<file path="config.mk">
export PLATFORM = ihp-sg13g2
export DESIGN_NAME = bit5_booth_mul
export DESIGN_NICKNAME = d
export VERILOG_FILES = /design/src/rtl/bit5_booth_mul.sv
export SDC_FILE = /design/constraint.sdc
export NUM_CORES = 1
export LEC_CHECK = 0
export BUFFER_PORTS_ARGS = -buffer_cell sg13g2_buf_2
export CAP_MARGIN = 25
export CORE_MARGIN = 24
export CORE_UTILIZATION = 45
export CTS_CLUSTER_DIAMETER = 60
export DETAILED_ROUTE_END_ITERATION = 8
export PLACE_DENSITY = 0.66
export SLEW_MARGIN = 20
export SYNTH_ARGS = -nofsm -noshare
export SYNTH_HDL_FRONTEND = slang
export SYNTH_SLANG_ARGS = --single-unit
</file>
<file path="constraint.sdc">
create_clock -name clk -period 2.7 [get_ports clk]
set_input_delay 0.54 -clock clk [delete_from_list [all_inputs] [get_ports clk]]
set_output_delay 0.54 -clock clk [all_outputs]
set_load 0.02 [all_outputs]
</file>
<file path="src/rtl/bit5_booth_mul.sv">
// bit5_booth_mul: sequential radix-2 Booth multiplier, 5x5 signed -> 10-bit signed product.
// Optional feature: define SIGNMAG_OUT_EN to add the sign-magnitude output product_sm.
module bit5_booth_mul (
   input  logic       clk,
   input  logic       reset,
   input  logic       start,
   input  logic [4:0] a_in,
   input  logic [4:0] b_in,
   output logic       busy,
   output logic       done,
   output logic [9:0] product
`ifdef SIGNMAG_OUT_EN
   ,output logic [9:0] product_sm
`endif
);
   typedef enum logic {IDLE, RUN} state_t;
   state_t     state_q, state_d;
   logic [5:0] acc_q, acc_d, m_q, m_d, sum;
   logic [4:0] q_q, q_d;
   logic       q_m1_q, q_m1_d, busy_q, busy_d, done_q, done_d;
   logic [2:0] count_q, count_d;
   logic [9:0] product_q, product_d, prod_next;
`ifdef SIGNMAG_OUT_EN
   logic [9:0] product_sm_q, product_sm_d;
   logic [8:0] mag;
`endif
   // Booth add/subtract followed by one arithmetic shift; product is taken from the shifted pair
   always_comb begin
      sum = (q_q[0] & ~q_m1_q) ? acc_q - m_q : (~q_q[0] & q_m1_q) ? acc_q + m_q : acc_q;
      prod_next = {sum, q_q[4:1]};
      state_d = state_q;
      acc_d = acc_q;
      q_d = q_q;
      q_m1_d = q_m1_q;
      m_d = m_q;
      count_d = count_q;
      busy_d = busy_q;
      done_d = 1'b0;
      product_d = product_q;
      if (state_q == IDLE) begin
         if (start) begin
            acc_d = 6'd0;
            q_d = b_in;
            q_m1_d = 1'b0;
            m_d = {a_in[4], a_in};
            count_d = 3'd0;
            busy_d = 1'b1;
            state_d = RUN;
         end
      end else begin
         acc_d = {sum[5], sum[5:1]};
         q_d = {sum[0], q_q[4:1]};
         q_m1_d = q_q[0];
         count_d = count_q + 3'd1;
         if (count_q == 3'd4) begin
            product_d = prod_next;
            done_d = 1'b1;
            busy_d = 1'b0;
            state_d = IDLE;
         end
      end
   end
`ifdef SIGNMAG_OUT_EN
   // sign-magnitude view of the completing product; zero is always +0
   always_comb begin
      mag = prod_next[9] ? 9'(-prod_next) : prod_next[8:0];
      product_sm_d = (state_q == RUN && count_q == 3'd4) ? {prod_next[9], mag} : product_sm_q;
   end
`endif
   // state register; reset aborts any running operation and clears the result
   always_ff @(posedge clk) begin
      if (reset) begin
         state_q <= IDLE;
         acc_q <= '0;
         q_q <= '0;
         q_m1_q <= 1'b0;
         m_q <= '0;
         count_q <= '0;
         busy_q <= 1'b0;
         done_q <= 1'b0;
         product_q <= '0;
`ifdef SIGNMAG_OUT_EN
         product_sm_q <= '0;
`endif
      end else begin
         state_q <= state_d;
         acc_q <= acc_d;
         q_q <= q_d;
         q_m1_q <= q_m1_d;
         m_q <= m_d;
         count_q <= count_d;
         busy_q <= busy_d;
         done_q <= done_d;
         product_q <= product_d;
`ifdef SIGNMAG_OUT_EN
         product_sm_q <= product_sm_d;
`endif
      end
   end
   assign busy = busy_q;
   assign done = done_q;
   assign product = product_q;
`ifdef SIGNMAG_OUT_EN
   assign product_sm = product_sm_q;
`endif
endmodule
</file>
==> results of run 1 <==
==> registers in the layout (all words and copies together), names as in the netlist <==
register  cells
busy          1
q_q           5
count_q       3
state_q       1
acc_q         5
done          1
m_q           5
q_m1_q        1
product      10
==> layer usage <==
layer / wire length (um) / GRT usage / up-vias
Metal5: 0 / 0 / -
Metal4: 27 / 0 / 0
Metal3: 2290 / 0.0698 / 9
Metal2: 2980 / 0.117 / 583
Metal1: - / - / 781
==> through the flow <==
step	util	hold slack [ps]	setup WS, ps	cell area, um^2
final	0.554	282	1400	3630
after global routing	0.554	302	1270	3630
after CTS	0.554	288	1410	3630
after detailed placement	0.534	277	1360	3500
after global placement	0.534	274	1340	3500
after floorplan	-	279	1510	3320
==> Yosys cell counts (3+ instances only) <==
master     n  area [um^2]
buf_4      4         58.1
nor2_1    12         87.1
nand3b_1   3         38.1
a221oi_1   3         43.5
nor2b_2    3         38.1
dfrbpq_1  32         1570
xnor2_1    5         72.6
nor2b_1    9         81.6
inv_1     12         65.3
a21oi_1   19          172
nand2_1   31          225
mux2_1     6          109
a22oi_1    7         75.9
xor2_1     3         43.5
nand3_1    5         45.4
nand2b_1   6         54.4
o21ai_1   20          181
==> worst max-delay path by stage <==
stage                          startpoint                 endpoint  slack, ps
finish              acc_q[0]$_SDFFE_PP0P_    acc_q[4]$_SDFFE_PP0P_       1400
detailed placement                  reset  product[6]$_SDFFE_PP0P_       1360
global route        acc_q[0]$_SDFFE_PP0P_    acc_q[4]$_SDFFE_PP0P_       1270
CTS                 acc_q[0]$_SDFFE_PP0P_    acc_q[4]$_SDFFE_PP0P_       1410
floorplan                           start      m_q[0]$_SDFFE_PP0P_       1510
global placement                    reset  product[8]$_SDFFE_PP0P_       1340
==> power by group <==
group          internal (mW)  switching, mW  total, mW
Sequential             0.657        0.00939      0.667
Clock                  0.122          0.110      0.232
Combinational         0.0292         0.0405     0.0697
==> layout make-up <==
class / count / area (um^2)
Inverter: 12 / 65.3
Tie cell: 32 / 232
Fill cell: 389 / 2920
Sequential cell: 32 / 1570
Timing Repair Buffer: 30 / 261
Multi-Input combinational cell: 142 / 1370
Clock buffer: 9 / 131
==> critical path, stage by stage, from the launching register on <==
cell	delay, ps
dfrbpq_1	240
and2_1	130
a221oi_1	180
o21ai_1	120
a21oi_1	170
a21o_1	170
nand3_1	90
a21oi_1	70
==> logic make-up after synthesis <==
kind of cell              after synthesis  share of synthesized area
and+or+nand+nor                        77                      0.210
AOI/OAI and AO/OA                      51                      0.161
DFF                                    32                      0.506
buffers and inverters                  19                     0.0475
xor gates and xnor gates                8                     0.0375
muxes                                   6                     0.0352
other                                   1                    0.00234
==> cells in the final DEF (no fill, tap or decap) <==
master     n
a21o_1     2
a21oi_1   19
a221oi_1   3
a22oi_1    7
and2_1     2
buf_1      6
buf_2     24
buf_4      9
dfrbpq_1  32
inv_1     12
mux2_1     6
nand2_1   31
nand2_2    1
nand2b_1   6
nand3_1    5
nand3b_1   3
nand4_1    1
nor2_1    12
nor2b_1    9
nor2b_2    3
nor3_1     1
o21ai_1   20
or2_1      2
or3_1      1
tiehi     32
xnor2_1    5
xor2_1     3
==> impl_metrics.tcl, run 1 <==
set metrics [dict create \
    status "complete, no violations" \
    fin_crit_sh 0.483 \
    drv_fanout 0 \
    ff2ff_path_depth 7 \
    post_cts_resize_count 0 \
    cp.required_ps 2810 \
    rsz0062_at_grt "no" \
    clockBufferDepth 2 \
    crit_type "reg -> reg" \
    drv_cap 0 \
    vias_per_cell 5.34 \
    p_leak_nw 193 \
    fp.dieH_um 131 \
    drc_errors 0 \
    setup_viol 0 \
    grt_pass1_wl_mm 8.65 \
    yosysWarnings 1 \
    first_global_vias 1423 \
    final_antenna_net_count 0 \
    critPathLaunchType "register" \
    grt.overflow.total 0 \
    period_needed_ps 1300 \
    fmax_ghz 0.768 \
    clk_pin_slew_worst_paths_ps 40 \
    finalHoldViolations 0 \
    synth_cells 194 \
    cts_tree "done" \
    synth_area_um2 3100 \
    die_w_um 131 \
    r2r-end "acc_q[4]$_SDFFE_PP0P_" \
    fin_nets 272 \
    cp-end-kind "register" \
    htree_levels 3 \
    hold_start "product[7]$_SDFFE_PP0P_" \
    hold_end "product[7]$_SDFFE_PP0P_" \
    hold_depth 2 \
    setup_tns_ps 0 \
    numPlacedInstances 248 \
    relSlewSlack 0.899 \
    hold_path.class "reg -> reg" \
    crit_arrival_ps 1410 \
    gp_congestion 0.482 \
    drt_iter0_markers 93 \
    layout-drive-gt1-share 0.144 \
    peakVddDrop_mv 4.12 \
    antenna_found_initial 0 \
    dr_total_vias 1373 \
    grt_max_degree 9 \
    power.density_nw_per_um2 267 \
    wl_mm 5.29 \
    num_io_pins 25 \
    diodes 0 \
    cts_buffers 9 \
    fin_total_pwr_uw 968 \
    die_area_um2 17100 \
    r2r_setup_slack_ps 1400 \
    core_um2 6550 \
    stdcell_count 257 \
    synth_seq_cells 32 \
    skew_ps 5.58 \
    routedWlPerCell_um 20.6 \
    synthToLayoutAreaGrowth_pct 17.3 \
    initial_core_util 0.472 \
    syn_avg_cell_area_um2 16.0 \
    taps 0 \
    drt_first_pass_iters 4 \
    synth_cell_types 27 \
    track_usage 0.0453 \
    worstMarginPinSlew_ps 253 \
    worst-path-max-fanout 6 \
    clkLatencyLatePin_ps 230 \
    drv_slew 0 \
    clockRootBuffer "buf_4" \
    postCtsSetupBuffers 0 \
    hold_buffers 0 \
    rows 21 \
    synthFlopType "dfrbpq_1" \
    worstReg2RegStart "acc_q[0]$_SDFFE_PP0P_" \
    ys_seq_area_frac 0.506 \
    cts_sinks 32 \
    io_buffer_count 24 \
    dp_hpwl_mm 4.08 \
]
(Power assumes the default switching activity.)
==> inputs of run 2 (changes only) <==
==> constraint.sdc (replaced) <==
create_clock -name clk -period 1.3 [get_ports clk]
set_input_delay 0.26 -clock clk [delete_from_list [all_inputs] [get_ports clk]]
set_output_delay 0.26 -clock clk [all_outputs]
set_load 0.02 [all_outputs]
==> run 2 against run 1 <==
Net effect: via count increased by 5.8%; sequential cell count unchanged; final cell count increased by 5.1%; routed wire length rose by 3.3%; sequential share of layout area fell by 1.1 points; power is 110% higher; first-iteration DRC count is 34% lower; fmax up 3.1%; worst hold slack lost 73 ps; largest cell class unchanged.
==> impl_metrics.tcl, run 2 (synthesis results as in run 1) <==
set metrics [dict create \
    status "complete, no violations" \
    track_usage 0.0434 \
    rows 21 \
    numPlacedInstances 252 \
    fp.dieH_um 131 \
    rsz0062_at_grt "yes" \
    layout-drive-gt1-share 0.174 \
    antenna_found_initial 0 \
    fmax_ghz 0.792 \
    skew_ps 3.40 \
    max_stage_delay_ps 220 \
    crit_arrival_ps 1350 \
    io_buffer_count 24 \
    dr_total_vias 1452 \
    fin_crit_sh 0.972 \
    clockBufferDepth 2 \
    num_io_pins 25 \
    path_delay_family "compound AO/OA/AOI/OAI gates" \
    clk_pin_slew_worst_paths_ps 40 \
    stdcell_count 270 \
    wl_metal2_mm 2.92 \
    grt_pass1_wl_mm 8.32 \
    cts_sinks 32 \
    drv_fanout 0 \
    drv_cap 0 \
    drt_first_pass_iters 4 \
    crit_buf_inv 1 \
    cp-end-kind "register" \
    fin_nets 285 \
    cts_buffers 9 \
    setup_viol 0 \
    relSlewSlack 0.898 \
    fin_total_pwr_mw 2.02 \
    critPathLaunchType "register" \
    die_w_um 131 \
    r2r_setup_slack_ps 40 \
    largest_reg_flops 10 \
    cts_tree "done" \
    drt_iter0_markers 61 \
    fillers 376 \
    clkLatencyLatePin_ps 220 \
    htree_levels 3 \
    crit_type "reg -> reg" \
    core_um2 6550 \
    power.density_nw_per_um2 538 \
    synthToLayoutAreaGrowth_pct 21.1 \
    final_antenna_net_count 0 \
    diodes 0 \
    routed-wl-metal3_mm 2.48 \
    hold_buffers 0 \
    mostFrequentLayoutCell "tiehi" \
    finalHoldViolations 0 \
    setup_tns_ps 0 \
    routedWlPerCell_um 20.3 \
    final_cell_mix "32 x tiehi, 31 x nand2_1, 26 x dfrbpq_1, 26 x buf_2, 20 x o21ai_1" \
    die_area_um2 17100 \
    taps 0 \
    first_global_vias 1459 \
    drv_slew 0 \
    slowest_stage "dfrbpq_2" \
    fin_util 0.572 \
    dp_hpwl_mm 4.10 \
    gp_congestion 0.483 \
    clockRootBuffer "buf_4" \
    route.metal4.wl_um 75 \
    initial_core_util 0.472 \
    vias_per_cell 5.38 \
    grt_max_degree 9 \
    wl_mm 5.47 \
    worstMarginPinSlew_ps 256 \
    hold_path.class "in -> reg" \
    drc_errors 0 \
    grt.overflow.total 0 \
    worst-path-max-fanout 6 \
    peakVddDrop_mv 4.13 \
    cp.required_ps 1390 \
    p_leak_nw 189 \
    period_needed_ps 1260 \
    crit_path_cell_trace "nand2b_1 -> a221oi_1 -> o21ai_1 -> buf_1 -> nand2b_1 -> nand2_1 -> xnor2_1 -> o21ai_1" \
]
==> run 2: changes by cell type in the layout (fill, tap and decap cells not counted), sizes merged <==
cell and change:
buf +13
==> run 2: area by class of cell <==
type | instances | area, um^2 | share of cell area
Sequential cell | 32 | 1580 | 0.421
Multi-Input combinational cell | 142 | 1380 | 0.369
Timing Repair Buffer | 43 | 359 | 0.0958
Tie cell | 32 | 232 | 0.0620
Clock buffer | 9 | 131 | 0.0349
Inverter | 12 | 65.3 | 0.0174
==> run 2: final timing paths <==
check | start | end | depth (start not counted)
hold reg to reg | product[5]$_SDFFE_PP0P_ | product[5]$_SDFFE_PP0P_ | 2
hold / removal | reset | q_q[0]$_SDFFE_PP0P_ | 2
setup reg to reg | acc_q[1]$_SDFFE_PP0P_ | product[7]$_SDFFE_PP0P_ | 8
setup / recovery | acc_q[1]$_SDFFE_PP0P_ | product[7]$_SDFFE_PP0P_ | 8
==> run 2: power by group <==
| part | total [mW] | internal (mW) | switching (mW) |
|---|---|---|---|
| Sequential | 1.39 | 1.37 | 0.0194 |
| Clock | 0.470 | 0.252 | 0.218 |
| Combinational | 0.160 | 0.0692 | 0.0903 |
| Total | 2.02 | 1.69 | 0.328 |
==> run 2: timing repair <==
action,in CTS,in global routing
setup endpoints to repair,0,6
setup buffers,0,9
gates resized for setup,0,8
==> run 2: layer usage <==
metal   vias up  global-route usage  share of wire
Metal1      803                   -              -
Metal2      632               0.107           0.53
Metal3       17              0.0708           0.45
Metal4        0                   0          0.014
Metal5        -                   0              0
==> run 2: through the flow <==
step	setup WS, ps	area, um^2	hold WS [ps]
2_1_floorplan	162	3320	279
4_1_cts	41.1	3660	201
3_3_place_gp	92.4	3530	274
3_5_place_dp	50.5	3530	277
5_1_grt	-48.6	3750	189
6_report	36.8	3750	209
==> inputs of run 3 (changes only) <==
--- a/config.mk
+++ b/config.mk
@@ -11,6 +11,7 @@
 export CORE_UTILIZATION = 45
 export CTS_CLUSTER_DIAMETER = 60
 export DETAILED_ROUTE_END_ITERATION = 8
+export HOLD_SLACK_MARGIN = 0.08
 export PLACE_DENSITY = 0.66
 export SLEW_MARGIN = 20
 export SYNTH_ARGS = -nofsm -noshare
==> constraint.sdc (replaced) <==
create_clock -name clk -period 1.4 [get_ports clk]
set_input_delay 0.28 -clock clk [delete_from_list [all_inputs] [get_ports clk]]
set_output_delay 0.28 -clock clk [all_outputs]
set_load 0.02 [all_outputs]
==> run 3 against run 2 <==
Net effect: setup slack better by 59 ps; sequential power is 7% lower; via count is 1.9% lower; final area is 1.6% lower; highest routed layer unchanged; largest power group unchanged; sequential share of layout area is 0.49 points higher; critical endpoint is now product[8]$_SDFFE_PP0P_; final cell count is 2.2% lower; global-route usage is 0.19 points higher.
==> impl_metrics.tcl, run 3 (synthesis results as in run 1) <==
set metrics [dict create \
    hold_end "q_q[2]$_SDFFE_PP0P_" \
    vias_per_cell 5.40 \
    wl_mm 5.33 \
    period_needed_ps 1300 \
    cts_tree "done" \
    finalHoldViolations 0 \
    drv_slew 0 \
    num_io_pins 25 \
    crit_arrival_ps 1400 \
    fin_nets 279 \
    grt.overflow.total 0 \
    cts_sinks 32 \
    clockRootBuffer "buf_4" \
    htree_levels 3 \
    r2r_setup_slack_ps 100 \
    dp_hpwl_mm 4.14 \
    die_area_um2 17100 \
    grt_max_degree 9 \
    fin_crit_sh 0.932 \
    relSlewSlack 0.887 \
    cp.required_ps 1500 \
    cts_buffers 9 \
    final_cell_mix "32 x tiehi, 31 x nand2_1, 30 x dfrbpq_1" \
    core_um2 6550 \
    die_w_um 131 \
    drt_first_pass_iters 4 \
    status "complete, no violations" \
    power.density_nw_per_um2 506 \
    drv_fanout 0 \
    numPlacedInstances 251 \
    worst-path-max-fanout 7 \
    hold_depth 2 \
    antenna_found_initial 0 \
    diodes 0 \
    drt_iter0_markers 117 \
    setup_viol 0 \
    io_buffer_count 24 \
    fp.dieH_um 131 \
    crit_type "reg -> reg" \
    taps 0 \
    cp-end-kind "register" \
    hold_path.class "in -> reg" \
    largest_reg_flops 10 \
    final_antenna_net_count 0 \
    hold_start "reset" \
    fmax_ghz 0.767 \
    mostFrequentLayoutCell "tiehi" \
    dr_total_vias 1425 \
    skew_ps 4.70 \
    fin_util 0.563 \
    first_global_vias 1523 \
    finish.instance_area_um2 3690 \
    routedWlPerCell_um 20.2 \
    drv_cap 0 \
    r2r-end "product[8]$_SDFFE_PP0P_" \
    ff2ff_path_depth 7 \
    worstMarginPinSlew_ps 282 \
    clkLatencyLatePin_ps 220 \
    initial_core_util 0.472 \
    rows 21 \
    p_leak_nw 192 \
    grt_pass1_wl_mm 8.67 \
    clk_pin_slew_worst_paths_ps 40 \
    drc_errors 0 \
    track_usage 0.0453 \
    layout-drive-gt1-share 0.152 \
    worstReg2RegStart "m_q[1]$_SDFFE_PP0P_" \
    setup_tns_ps 0 \
    synthToLayoutAreaGrowth_pct 19.2 \
    placed_area_um2 3520 \
    peakVddDrop_mv 4.13 \
    critPathLaunchType "register" \
    gp_congestion 0.485 \
    clockBufferDepth 2 \
    stdcell_count 264 \
]
[run 3: cell types whose count changed in the layout (fill, tap and decap cells not counted), sizes merged]
cell	previous run	this run
buf	52	46
[run 3: power breakdown]
| part | internal [mW] | switching, mW | total, mW |
|---|---|---|---|
| Combinational | 0.0617 | 0.0811 | 0.143 |
| Clock | 0.234 | 0.202 | 0.436 |
| Sequential | 1.27 | 0.0188 | 1.29 |
[run 3: metrics by stage]
stage | setup slack, ps | hold WS, ps | power, mW
after floorplan | 262 | 279 | 1.40
after global placement | 101 | 277 | 1.43
after detailed placement | 90.1 | 280 | 1.43
after CTS | 80.7 | 213 | 1.87
after global routing | -29.3 | 205 | 1.94
final | 95.5 | 220 | 1.87
[run 3: critical path: stages, from the launching register on]
cell      delay (ps)
dfrbpq_1         230
or2_1            140
a221oi_1         200
o21ai_1          140
a21oi_1          160
o21ai_1           90
a221oi_1         140
o21ai_1           90
[run 3: timing repair]
action	4_1_cts	5_1_grt
gates resized for setup	0	3
setup endpoints to repair	0	2
hold buffers	0	0
setup buffers	0	4
[run 3: final cells by class]
class	count	area (um^2)
repair buffers	37	312
inverters	12	65.3
tie cells	32	232
fillers	374	2860
clock buffers	9	131
multi-input cells	142	1380
flip-flops and latches	32	1570
[run 3: how the worst max path moves through the flow]
stage,from,to,depth (start not counted)
4_1_cts,m_q[0]$_SDFFE_PP0P_,product[8]$_SDFFE_PP0P_,7
2_1_floorplan,m_q[0]$_SDFFE_PP0P_,acc_q[3]$_SDFFE_PP0P_,7
6_report,m_q[1]$_SDFFE_PP0P_,product[8]$_SDFFE_PP0P_,7
3_5_place_dp,m_q[0]$_SDFFE_PP0P_,product[8]$_SDFFE_PP0P_,7
3_3_place_gp,m_q[0]$_SDFFE_PP0P_,product[8]$_SDFFE_PP0P_,7
5_1_grt,m_q[1]$_SDFFE_PP0P_,acc_q[3]$_SDFFE_PP0P_,7
[run 3: per-layer routing]
layer	track usage	up-vias	wire length (um)
Metal1	-	789	-
Metal2	0.109	627	2740
Metal3	0.0763	9	2520
Metal4	0	0	58
Metal5	0	-	0
